### src/rtl/gpio_pin_filter_if.sv
// Pin-level bundle between the pad conditioning stage and its consumer.
interface gpio_pin_filter_if #(
  parameter int WIDTH = 16
);
  logic [WIDTH-1:0] pin_raw;
  logic [WIDTH-1:0] filt_en;
  logic [WIDTH-1:0] pin_filt;
  logic [WIDTH-1:0] rise;
  logic [WIDTH-1:0] fall;
  logic             tick;

  modport master (
    output pin_raw, filt_en,
    input  pin_filt, rise, fall, tick
  );

  modport slave (
    input  pin_raw, filt_en,
    output pin_filt, rise, fall, tick
  );
endinterface

### src/rtl/gpio_pin_filter.sv
// GPIO input conditioning: 2-flop synchroniser, optional per-pin debounce
// against a shared prescaled tick, and registered rise/fall pulses.
module gpio_pin_filter_lane #(
  parameter int DEB_TICKS = 4
) (
  input  logic pclk,
  input  logic p_reset,
  input  logic raw_i,
  input  logic en_i,
  input  logic tick_i,
  output logic filt_o,
  output logic rise_o,
  output logic fall_o
);
  localparam int DW = $clog2(DEB_TICKS + 1);

  logic          s1_q, s2_q;
  logic          filt_q, filt_d;
  logic          rise_q, fall_q;
  logic [DW-1:0] dcnt_q, dcnt_d;

  always_comb begin
    filt_d = filt_q;
    dcnt_d = dcnt_q;
    if (!en_i) begin
      filt_d = s2_q;
      dcnt_d = '0;
    end else if (s2_q == filt_q) begin
      dcnt_d = '0;
    end else if (tick_i) begin
      // Last tick of the window commits the new level and rearms the count.
      if (dcnt_q == DW'(DEB_TICKS - 1)) begin
        filt_d = s2_q;
        dcnt_d = '0;
      end else begin
        dcnt_d = dcnt_q + DW'(1);
      end
    end
  end

  always_ff @(posedge pclk) begin
    if (p_reset) begin
      s1_q   <= 1'b0;
      s2_q   <= 1'b0;
      filt_q <= 1'b0;
      rise_q <= 1'b0;
      fall_q <= 1'b0;
      dcnt_q <= '0;
    end else begin
      s1_q   <= raw_i;
      s2_q   <= s1_q;
      filt_q <= filt_d;
      rise_q <= filt_d & ~filt_q;
      fall_q <= ~filt_d & filt_q;
      dcnt_q <= dcnt_d;
    end
  end

  assign filt_o = filt_q;
  assign rise_o = rise_q;
  assign fall_o = fall_q;
endmodule

module gpio_pin_filter #(
  parameter int WIDTH     = 16,
  parameter int PRESCALE  = 16,
  parameter int DEB_TICKS = 4
) (
  input logic              pclk,
  input logic              p_reset,
  gpio_pin_filter_if.slave bus
);
  localparam int PW = (PRESCALE > 1) ? $clog2(PRESCALE) : 1;

  logic [PW-1:0]    pcnt_q, pcnt_d;
  logic             tick_q;
  logic             wrap;
  logic [WIDTH-1:0] filt, rise, fall;

  // Free-running prescaler; tick is registered so it lands one cycle after wrap.
  assign wrap   = (pcnt_q == PW'(PRESCALE - 1));
  assign pcnt_d = wrap ? '0 : pcnt_q + PW'(1);

  always_ff @(posedge pclk) begin
    if (p_reset) begin
      pcnt_q <= '0;
      tick_q <= 1'b0;
    end else begin
      pcnt_q <= pcnt_d;
      tick_q <= wrap;
    end
  end

  for (genvar i = 0; i < WIDTH; i++) begin : g_lane
    gpio_pin_filter_lane #(.DEB_TICKS(DEB_TICKS)) u_lane (
      .pclk    (pclk),
      .p_reset (p_reset),
      .raw_i   (bus.pin_raw[i]),
      .en_i    (bus.filt_en[i]),
      .tick_i  (tick_q),
      .filt_o  (filt[i]),
      .rise_o  (rise[i]),
      .fall_o  (fall[i])
    );
  end

  assign bus.pin_filt = filt;
  assign bus.rise     = rise;
  assign bus.fall     = fall;
  assign bus.tick     = tick_q;
endmodule

### src/flat_wrapper.sv
// flat-port wrapper written by rule: the top's interface ports become plain ports
module gpio_pin_filter_flat 
#(
  parameter int WIDTH     = 16,
  parameter int PRESCALE  = 16,
  parameter int DEB_TICKS = 4
)
  (pclk, p_reset, bus_pin_raw, bus_filt_en, bus_pin_filt, bus_rise, bus_fall, bus_tick);
  gpio_pin_filter_if #(.WIDTH(WIDTH)) bus_i ();
  input logic pclk;
  input logic p_reset;
  input wire logic [$bits(bus_i.pin_raw)-1:0] bus_pin_raw;
  input wire logic [$bits(bus_i.filt_en)-1:0] bus_filt_en;
  output wire logic [$bits(bus_i.pin_filt)-1:0] bus_pin_filt;
  output wire logic [$bits(bus_i.rise)-1:0] bus_rise;
  output wire logic [$bits(bus_i.fall)-1:0] bus_fall;
  output wire logic [$bits(bus_i.tick)-1:0] bus_tick;
  assign bus_i.pin_raw = bus_pin_raw;
  assign bus_i.filt_en = bus_filt_en;
  assign bus_pin_filt = bus_i.pin_filt;
  assign bus_rise = bus_i.rise;
  assign bus_fall = bus_i.fall;
  assign bus_tick = bus_i.tick;
  gpio_pin_filter #(.WIDTH(WIDTH), .PRESCALE(PRESCALE), .DEB_TICKS(DEB_TICKS)) u_core (.pclk(pclk), .p_reset(p_reset), .bus(bus_i));
endmodule
### config.mk
export PLATFORM = asap7
export DESIGN_NAME = gpio_pin_filter_flat
export DESIGN_NICKNAME = d
export VERILOG_FILES = /design/src/rtl/gpio_pin_filter_if.sv /design/src/rtl/gpio_pin_filter.sv /design/src/flat_wrapper.sv
export SDC_FILE = /design/constraint.sdc
export NUM_CORES = 1
export LEC_CHECK = 0
export BUFFER_PORTS_ARGS = -buffer_cell BUFx2_ASAP7_75t_R
export CAP_MARGIN = 20
export CORE_MARGIN = 1
export CORE_UTILIZATION = 40
export CORNER = TC
export CTS_CLUSTER_SIZE = 12
export DETAILED_ROUTE_END_ITERATION = 10
export SYNTH_ARGS = -nofsm -noshare
export SYNTH_HDL_FRONTEND = slang
export SYNTH_HIERARCHICAL = 1
export SYNTH_MINIMUM_KEEP_SIZE = 0
export SYNTH_SLANG_ARGS = --single-unit
### constraint.sdc
# times in ps, capacitances in fF
create_clock -name pclk -period 460 [get_ports pclk]
set_clock_uncertainty 20 [all_clocks]
set_input_delay 46 -clock pclk [delete_from_list [all_inputs] [get_ports pclk]]
set_output_delay 46 -clock pclk [all_outputs]
set_load 2 [all_outputs]
==> flow_summary.json, run 1 <==
{
  "clock_sink_count": 133,
  "core_area_um2": 177.2,
  "hold-worst-slack_ps": 6.771,
  "synthToLayoutAreaGrowth_pct": 28.58,
  "final_setup_violating_endpoints": 0,
  "postLayoutCellArea_um2": 92.76,
  "cts_setup_buffers": 0,
  "timing.critical_path.from_type": "register",
  "hpwlAfterDp_um": 780.1,
  "place.port_buffers": 82,
  "hp-class": "input port to register",
  "power.ir.vdd_worst_v": 0.002549,
  "ys_seq_area_share_pct": 53.76,
  "grt-ovfl-total": 0,
  "capturing_element_type_of_the_critical_path": "output port",
  "largest_stage_delay_on_the_critical_path_ps": 85,
  "postLayoutSetupSlackWorst_ps": 117.9,
  "power.sequential.fraction_pct": 45.8,
  "die-width_um": 15.43,
  "cts.clk_slew.worst_paths_ps": 15,
  "synth_area_per_cell_um2": 0.1452,
  "fraction_of_the_mapped_netlist_area_in_compound_gates_pct": 11.80,
  "floorplan.rows": 49,
  "placedCellCount": 679,
  "relSlewSlack_pct": 30.86,
  "yosysWarnings": 49,
  "p_int_mw": 0.6199,
  "detail_route.drc_violations": 0,
  "n_antenna_cell": 0,
  "max_clock_freq_ghz": 2.923,
  "finalCritPeriodShare_pct": 74.36,
  "placed_area_um2": 81.17,
  "grt_pass1_vias": 4646,
  "timing.critical_path.buf_inv": 2,
  "yosys.area_share.adder_pct": 0,
  "root_buffer_cell": "BUFx4_ASAP7_75t_R",
  "maxCapViolations": 0,
  "slew_violations": 0,
  "synthDominantAreaCellType": "DFFHQNx1_ASAP7_75t_R",
  "n_fill_cell": 890,
  "synthesis.nets": 531,
  "clock_tree.buffer_depth": 2,
  "p_per_area_mw_per_mm2": 8454,
  "p_sw_mw": 0.1641,
  "number_of_nets_in_the_layout": 717,
  "path_delay_family": "buffers and inverters",
  "synth_simple_gate_area_share_pct": 19.56,
  "design.portCount": 83,
  "worst-setup-path-type": "register to output port",
  "crit_path_cell_trace": "INVx2 -> BUFx2",
  "die_height_um": 15.43,
  "slowest_stage": "INVx2_ASAP7_75t_R",
  "synth_cell_types": 14,
  "globalplace.congestion": 0.5310,
  "status": "finished clean",
  "detail_route.first_pass.iterations": 3,
  "cts_hold_buffers_added": 83,
  "largest_family_of_logic_cells_by_synthesized_area": "simple AND/OR/NAND/NOR gates",
  "finalSetupTns_ps": 0,
  "drt_iter0_drc": 102,
  "via_count": 4563,
  "cts_h_tree_depth": 4,
  "hold_path_depth": 5,
  "crit_path_max_fanout": 33,
  "count_of_instances_resized_after_the_clock_tree_is_built": 0,
  "worst-endpoint-required_ps": 394,
  "postRouteAntennaNets": 0,
  "grt_max_degree": 43,
  "area_share_of_xor_xnor_cells_in_the_synthesized_design_pct": 7.559,
  "final_core_utilization_pct": 52.35,
  "stdcell_count": 793,
  "worst_skew_pair.late_latency_ps": 83,
  "drive_above_1_share_pct": 47.91,
  "route.detailed.vias_per_inst": 5.754,
  "power_switching_share_pct": 20.93,
  "r2r.worst_path.cells": 5,
  "wl_per_cell_um": 1.406,
  "grt_usage_pct": 6.031,
  "cts_tree": "built",
  "clkPwrFrac_pct": 46.9,
  "synth.top_cells.by_area": "DFFHQNx1_ASAP7_75t_R (54%), AND3x1_ASAP7_75t_R (5.9%), INVx1_ASAP7_75t_R (5.9%)",
  "share_of_power_burned_in_combinational_logic_pct": 7.3,
  "finalPower_mw": 0.7842,
  "post-place-ws_ps": 147.2,
  "cp_data_arrival_time_ps": 276,
  "initial_utilization_pct": 40.72,
  "ys_seq_elements": 133,
  "numCtsBuffers": 17,
  "grt_first_pass_wirelength_um": 1925,
  "grt_setup_unrepaired": "no",
  "dieArea_um2": 238.1,
  "timing.critical_path.depth": 2,
  "yosys.area.top_type_share_pct": 53.76,
  "timing_worst_slew_pin_value_ps": 221.2,
  "finalHoldViolCount": 0,
  "synthesis.instances": 497,
  "final_wirelength_um": 1115,
  "mappedNetlistArea_um2": 72.14,
  "final_period_minus_worst_setup_slack_ps": 342.1,
  "power_leakage_nw": 83.51,
  "ff2ff_setup_slack_ps": 148
}
==> registers in the layout, indices dropped and copies added (netlist names) <==
register / cells
u_core/g_lane.u_lane/s2_q: 16
u_core/g_lane.u_lane/s1_q: 16
u_core/bus.tick: 1
u_core/g_lane.u_lane/dcnt_q: 48
u_core/g_lane.u_lane/rise_o: 16
u_core/pcnt_q: 4
u_core/g_lane.u_lane/fall_o: 16
u_core/g_lane.u_lane/filt_o: 16
==> layout make-up <==
cell class | count | area [um2] | share of cell area (%)
tap | 98 | 2.858 | 3.081
timing repair buffer | 167 | 12.20 | 13.16
clock buffer | 27 | 5.220 | 5.627
clock inverter | 4 | 0.3208 | 0.3458
inverter | 115 | 5.293 | 5.706
multi-input combinational | 249 | 28.08 | 30.27
sequential | 133 | 38.78 | 41.81
==> power groups by stage <==
stage	combinational (mW)	sequential, mW	clock (mW)
after CTS	0.0572	0.359	0.373
after global routing	0.0600	0.359	0.383
after global placement	0.0450	0.369	0
after floorplan	0.0292	0.369	0
final	0.0569	0.359	0.368
after detailed placement	0.0454	0.369	0
==> worst min-delay path: stages <==
cell	delay (ps)
BUFx2_ASAP7_75t_R	13
BUFx2_ASAP7_75t_R	16
BUFx2_ASAP7_75t_R	19
OAI21x1_ASAP7_75t_R	11
AND4x2_ASAP7_75t_R	19
==> synthesized netlist by cell type <==
cell type / number
AND4x2_ASAP7_75t_R: 32
DFFHQNx1_ASAP7_75t_R: 133
INVx1_ASAP7_75t_R: 98
INVx2_ASAP7_75t_R: 17
OA211x2_ASAP7_75t_R: 16
XOR2x2_ASAP7_75t_R: 18
OR3x1_ASAP7_75t_R: 18
AND2x2_ASAP7_75t_R: 34
OAI21x1_ASAP7_75t_R: 33
AND2x4_ASAP7_75t_R: 1
AND3x1_ASAP7_75t_R: 49
AOI211x1_ASAP7_75t_R: 16
NOR2x1_ASAP7_75t_R: 16
XNOR2x2_ASAP7_75t_R: 16
==> cells by family (layout without fill, tap and decap cells) <==
family / Yosys count / in the layout
AND/OR/NAND/NOR: 150 / 150
flip-flops: 133 / 133
buffers and inverters: 115 / 313
XOR/XNOR: 34 / 34
AO/OA/AOI/OAI: 65 / 65
==> placed cells by master, fill, tap and decap left out, types with 18 or more instances in the layout <==
cell type	synthesis	routed
BUFx10_ASAP7_75t_R	0	18
AND3x1_ASAP7_75t_R	49	49
INVx1_ASAP7_75t_R	98	97
AND4x2_ASAP7_75t_R	32	32
DFFHQNx1_ASAP7_75t_R	133	133
XOR2x2_ASAP7_75t_R	18	18
OR3x1_ASAP7_75t_R	18	18
OAI21x1_ASAP7_75t_R	33	33
AND2x2_ASAP7_75t_R	34	34
BUFx2_ASAP7_75t_R	0	168
INVx2_ASAP7_75t_R	17	18
==> path summary, 6_finish.rpt <==
check | end | startpoint
min reg2reg | u_core/g_lane[15].u_lane/s2_q$_SDFF_PP0_ | u_core/g_lane[15].u_lane/s1_q$_SDFF_PP0_
min | u_core/g_lane[7].u_lane/rise_o$_SDFF_PP0_ | bus_filt_en[7]
max | bus_tick | u_core/bus.tick$_SDFF_PP0_
max reg2reg | u_core/g_lane[13].u_lane/rise_o$_SDFF_PP0_ | u_core/bus.tick$_SDFF_PP0_
==> per-layer routing <==
layer  global-route usage (%)  vias up  routed length, um
M7                          0        -                  0
M5                      2.508        0                 45
M4                      2.608       53                 66
M2                      12.62     2342                474
M3                      11.80      182                528
M6                          0        0                  0
M1                          -     1986                  -
Note: power is estimated with default switching activity, not from simulation.
==> run 2, diff against run 1 <==
- ABC_AREA: default -> 1
- clock period: 460 -> 350 ps (I/O delays scaled with it)
==> flow_summary.json, run 2 <==
{
  "timing_worst_slew_pin_value_ps": 77.11,
  "drt_iter0_drc": 32,
  "place.port_buffers": 82,
  "timing.hold.worst.start": "bus_pin_raw[8]",
  "max_clock_freq_ghz": 3.256,
  "core_area_um2": 193.3,
  "crit_path_cell_trace": "INVx1 -> BUFx3 -> BUFx2",
  "final_cell_mix": "BUFx2_ASAP7_75t_R (198), DFFHQNx1_ASAP7_75t_R (133), INVx1_ASAP7_75t_R (103)",
  "r2r.worst_path.cells": 6,
  "count_of_instances_resized_after_the_clock_tree_is_built": 0,
  "synth_cell_types": 15,
  "startpoint": "u_core/bus.tick$_SDFF_PP0_",
  "synthToLayoutAreaGrowth_pct": 29.63,
  "layout_commonest_cell": "BUFx2_ASAP7_75t_R",
  "worst_skew_pair.late_latency_ps": 83,
  "dieArea_um2": 259.3,
  "multi_input_area_um2": 34.89,
  "floorplan.rows": 51,
  "number_of_flip_flops_in_the_largest_register": 48,
  "die_height_um": 16.10,
  "worst-endpoint-required_ps": 295,
  "grt_usage_pct": 6.310,
  "cts_tree": "built",
  "synth_area_per_cell_um2": 0.1358,
  "clock_tree.buffer_depth": 2,
  "final_period_minus_worst_setup_slack_ps": 307.1,
  "synthesis.instances": 586,
  "via_count": 5096,
  "timing.critical_path.from_type": "register",
  "seq_area_um2": 38.78,
  "crit_path_max_fanout": 13,
  "number_of_nets_in_the_layout": 837,
  "route.detailed.vias_per_inst": 5.551,
  "crit_end": "bus_tick",
  "mappedNetlistArea_um2": 79.58,
  "wl_per_cell_um": 1.365,
  "r2r_start": "u_core/bus.tick$_SDFF_PP0_",
  "postLayoutCellArea_um2": 103.2,
  "drive_above_1_share_pct": 48.53,
  "grt_pass1_vias": 5185,
  "relSlewSlack_pct": 75.90,
  "ys.flop_type": "DFFHQNx1_ASAP7_75t_R",
  "initial_utilization_pct": 41.16,
  "largest_register": "u_core/g_lane.u_lane/dcnt_q",
  "hpwlAfterDp_um": 920.3,
  "n_fill_cell": 946,
  "final_core_utilization_pct": 53.36,
  "worst-setup-path-type": "register to output port",
  "cp_data_arrival_time_ps": 252,
  "yosysWarnings": 49,
  "n_antenna_cell": 0,
  "cts.clk_slew.worst_paths_ps": 14,
  "globalplace.congestion": 0.5565,
  "status": "finished clean",
  "finalPower_mw": 1.095,
  "synthesis.nets": 620,
  "synthDominantAreaCellType": "DFFHQNx1_ASAP7_75t_R",
  "root_buffer_cell": "BUFx4_ASAP7_75t_R",
  "die-width_um": 16.10,
  "grt_first_pass_wirelength_um": 2169,
  "grt_max_degree": 21,
  "maxCapViolations": 0,
  "cts_setup_buffers": 0,
  "final_wirelength_um": 1253,
  "p_per_area_mw_per_mm2": 10610,
  "postLayoutSetupSlackWorst_ps": 42.87,
  "cts_hold_buffers_added": 104,
  "synth.top_cells.by_area": "DFFHQNx1_ASAP7_75t_R (49%), OAI21x1_ASAP7_75t_R (7.3%), NOR2x2_ASAP7_75t_R (6.2%)",
  "detail_route.first_pass.iterations": 3,
  "async_flop_share_pct": 0,
  "capturing_element_type_of_the_critical_path": "output port",
  "cts_h_tree_depth": 4,
  "grt_setup_unrepaired": "no",
  "detail_route.drc_violations": 0,
  "grt-ovfl-total": 0,
  "hp-class": "input port to register",
  "power_leakage_nw": 93.91,
  "clock_sink_count": 133,
  "power.ir.vdd_worst_v": 0.003176,
  "placed_area_um2": 88.85,
  "rr_endpoint": "u_core/g_lane[8].u_lane/rise_o$_SDFF_PP0_",
  "slew_violations": 0,
  "slowest_stage": "DFFHQNx1_ASAP7_75t_R",
  "numCtsBuffers": 17,
  "finalSetupTns_ps": 0,
  "post-place-ws_ps": 85.83,
  "finalHoldViolCount": 0,
  "ys_seq_elements": 133,
  "yosys.cell_count.top_type": "DFFHQNx1_ASAP7_75t_R",
  "finalCritPeriodShare_pct": 87.75,
  "design.portCount": 83,
  "yosys.area.top_type_share_pct": 48.74,
  "postRouteAntennaNets": 0,
  "ff2ff_setup_slack_ps": 69,
  "final_setup_violating_endpoints": 0,
  "ys_seq_area_share_pct": 48.74,
  "largest_stage_delay_on_the_critical_path_ps": 48,
  "ys_top_cells_by_count": "DFFHQNx1_ASAP7_75t_R (133), INVx1_ASAP7_75t_R (103), AND2x2_ASAP7_75t_R (51)"
}
-- run 2: cell count changes after synthesis, sizes merged --
| cell | delta |
|---|---|
| INV | +4 |
| OR2 | +16 |
| AOI211 | -16 |
| NOR2 | +68 |
| OR3 | -2 |
| AOI21 | +2 |
| OA211 | -16 |
| XOR2 | -17 |
| NAND2 | +17 |
| AND2 | +16 |
| OAI21 | +17 |
-- run 2: kinds of logic (layout without fill, tap and decap cells) --
family                 count (synthesis)  after routing  synth area share (%)
AND/OR/NAND/NOR                      265            265                 32.80
buffers and inverters                119            349                 7.420
AO/OA/AOI/OAI                         52             52                 7.622
flip-flops                           133            133                 48.74
XOR/XNOR                              17             17                 3.426
-- run 2: area by class of cell --
class	count	share of cell area (%)
clock inverters	2	0.1413
flip-flops and latches	133	37.60
repair buffers	198	14.09
multi-input cells	334	33.82
inverters	119	5.724
clock buffers	30	5.739
well taps	102	2.883
-- run 2: worst max-delay path, delay by kind of cell, from the launching register on --
family,cells,cell delay (ps)
buf+inv,3,119
flops,1,48
-- run 2: through the flow --
step,std cells,hold WS [ps]
3_3_place_gp,773,29.43
3_5_place_dp,773,29.15
4_1_cts,909,0.2605
6_report,918,5.757
5_1_grt,918,0.5631
2_1_floorplan,586,10.50
-- run 2: power breakdown --
| part | internal (mW) | total, mW | switching [mW] |
|---|---|---|---|
| sequential | 0.463 | 0.474 | 0.0100 |
| clock | 0.348 | 0.522 | 0.174 |
| combinational | 0.0505 | 0.0995 | 0.0489 |
| total | 0.862 | 1.09 | 0.233 |
-- run 2: worst min-delay path by stage --
stage	end	slack (ps)	cells after the start
global route	u_core/g_lane[8].u_lane/s1_q$_SDFF_PP0_	0.6	5
global placement	u_core/g_lane[2].u_lane/s2_q$_SDFF_PP0_	29	1
finish	u_core/g_lane[8].u_lane/s1_q$_SDFF_PP0_	6	5
floorplan	u_core/g_lane[0].u_lane/s2_q$_SDFF_PP0_	10	1
detailed placement	u_core/g_lane[10].u_lane/s2_q$_SDFF_PP0_	29	1
CTS	u_core/g_lane[0].u_lane/s1_q$_SDFF_PP0_	0.3	5
-- run 2: layer usage --
layer  part of all wire [%]  track usage, %  routed length (um)
M7                        0               0                   0
M6                        0               0                   0
M5                      3.8           2.693                  48
M4                      6.4           2.580                  80
M3                       47           12.10                 589
M2                       43           13.66                 534
==> run 3, diff against run 2 <==
- RECOVER_POWER: default -> 50
- SLEW_MARGIN: default -> 5
==> flow_summary.json, run 3 (synthesis gave the netlist of run 2 again) <==
{
  "status": "finished clean",
  "power_leakage_nw": 93.65,
  "p_per_area_mw_per_mm2": 10620,
  "power.ir.vdd_worst_v": 0.003176,
  "detail_route.first_pass.iterations": 3,
  "worst-endpoint-required_ps": 295,
  "layout_commonest_cell": "BUFx2_ASAP7_75t_R",
  "finalHoldViolCount": 0,
  "finalSetupTns_ps": 0,
  "final_setup_violating_endpoints": 0,
  "m4WireLength_um": 87,
  "grt_setup_unrepaired": "no",
  "clock_tree.buffer_depth": 2,
  "placedCellCount": 773,
  "crit_path_max_fanout": 13,
  "postLayoutSetupSlackWorst_ps": 43.24,
  "r2r.worst_path.cells": 6,
  "grt_pass1_vias": 5185,
  "max_clock_freq_ghz": 3.260,
  "hold_path_depth": 5,
  "hpwlAfterDp_um": 920.3,
  "grt_first_pass_wirelength_um": 2169,
  "finalPower_mw": 1.094,
  "die_height_um": 16.10,
  "timing_worst_slew_pin_value_ps": 99.79,
  "place.port_buffers": 82,
  "slew_violations": 0,
  "n_fill_cell": 948,
  "relSlewSlack_pct": 68.81,
  "stdcell_count": 918,
  "globalplace.congestion": 0.5565,
  "dieArea_um2": 259.3,
  "root_buffer_cell": "BUFx4_ASAP7_75t_R",
  "wl_per_cell_um": 1.365,
  "cts_h_tree_depth": 4,
  "ff2ff_setup_slack_ps": 55,
  "cts.clk_slew.worst_paths_ps": 14,
  "seq_area_um2": 38.78,
  "placed_area_um2": 88.85,
  "drive_above_1_share_pct": 48.41,
  "finalCritPeriodShare_pct": 87.65,
  "largest_register": "u_core/g_lane.u_lane/dcnt_q",
  "worst-setup-path-type": "register to output port",
  "number_of_nets_in_the_layout": 837,
  "capturing_element_type_of_the_critical_path": "output port",
  "grt_max_degree": 21,
  "grt-ovfl-total": 0,
  "die-width_um": 16.10,
  "final_period_minus_worst_setup_slack_ps": 306.8,
  "initial_utilization_pct": 41.16,
  "hold-worst-slack_ps": 5.680,
  "design.portCount": 83,
  "dr_wl_m3_um": 588,
  "drt_iter0_drc": 40,
  "hp-class": "input port to register",
  "worst_skew_pair.late_latency_ps": 83,
  "post-place-ws_ps": 85.83,
  "core_area_um2": 193.3,
  "final_wirelength_um": 1253,
  "postRouteAntennaNets": 0,
  "via_count": 5117,
  "grt_usage_pct": 6.310,
  "route.detailed.vias_per_inst": 5.574,
  "floorplan.rows": 51,
  "maxCapViolations": 0,
  "detail_route.drc_violations": 0,
  "synthToLayoutAreaGrowth_pct": 29.44,
  "cts_tree": "built",
  "final_cell_mix": "BUFx2_ASAP7_75t_R (200), DFFHQNx1_ASAP7_75t_R (133), INVx1_ASAP7_75t_R (103)",
  "clock_sink_count": 133,
  "numCtsBuffers": 17,
  "n_antenna_cell": 0,
  "final_core_utilization_pct": 53.28,
  "postLayoutCellArea_um2": 103.0,
  "multi_input_area_um2": 34.83,
  "m2_length_um": 528,
  "cp_data_arrival_time_ps": 252,
  "number_of_flip_flops_in_the_largest_register": 48,
  "timing.critical_path.from_type": "register"
}
==> run 3: cell count changes in the layout (fill, tap and decap cells not counted) <==
| cell | delta |
|---|---|
| BUFx2_ASAP7_75t_R | +2 |
| NOR2x1_ASAP7_75t_R | +1 |
| BUFx6f_ASAP7_75t_R | -1 |
| BUFx3_ASAP7_75t_R | -1 |
| NOR2x2_ASAP7_75t_R | -1 |
==> run 3: cell type report <==
class                      count  area share [%]
sequential                   133           37.65
multi-input combinational    334           33.81
timing repair buffer         198           14.03
clock buffer                  30           5.747
inverter                     119           5.732
tap                          102           2.887
clock inverter                 2          0.1415
==> run 3: per-layer routing <==
layer	global-route usage, %	share of wire (%)	vias up
M3	12.10	47	181
M2	13.66	42	2616
M1	-	-	2265
M7	0	0	-
M6	0	0	0
M4	2.580	6.9	55
M5	2.693	3.8	0
==> run 3: path summary, 6_finish.rpt <==
path / startpoint / endpoint
max: u_core/bus.tick$_SDFF_PP0_ / bus_tick
min: bus_pin_raw[8] / u_core/g_lane[8].u_lane/s1_q$_SDFF_PP0_
max reg2reg: u_core/bus.tick$_SDFF_PP0_ / u_core/g_lane[8].u_lane/rise_o$_SDFF_PP0_
min reg2reg: u_core/g_lane[10].u_lane/s1_q$_SDFF_PP0_ / u_core/g_lane[10].u_lane/s2_q$_SDFF_PP0_
==> run 3: power by group <==
group | switching [mW] | internal, mW
registers | 0.00980 | 0.463
clock network | 0.174 | 0.348
logic | 0.0488 | 0.0503
total | 0.233 | 0.862
==> run 3: worst max-delay path, cell delays in order (launching register included) <==
cell and delay (ps):
DFFHQNx1_ASAP7_75t_R 48, INVx1_ASAP7_75t_R 40, BUFx3_ASAP7_75t_R 48, BUFx2_ASAP7_75t_R 31
==> run 3: timing repair <==
item                                    4_1_cts  5_1_grt
resized for setup                             0        0
endpoints found under the setup margin        0        0
setup buffers                                 0        0
hold buffers                                104        9
hold endpoints to repair                    119        9
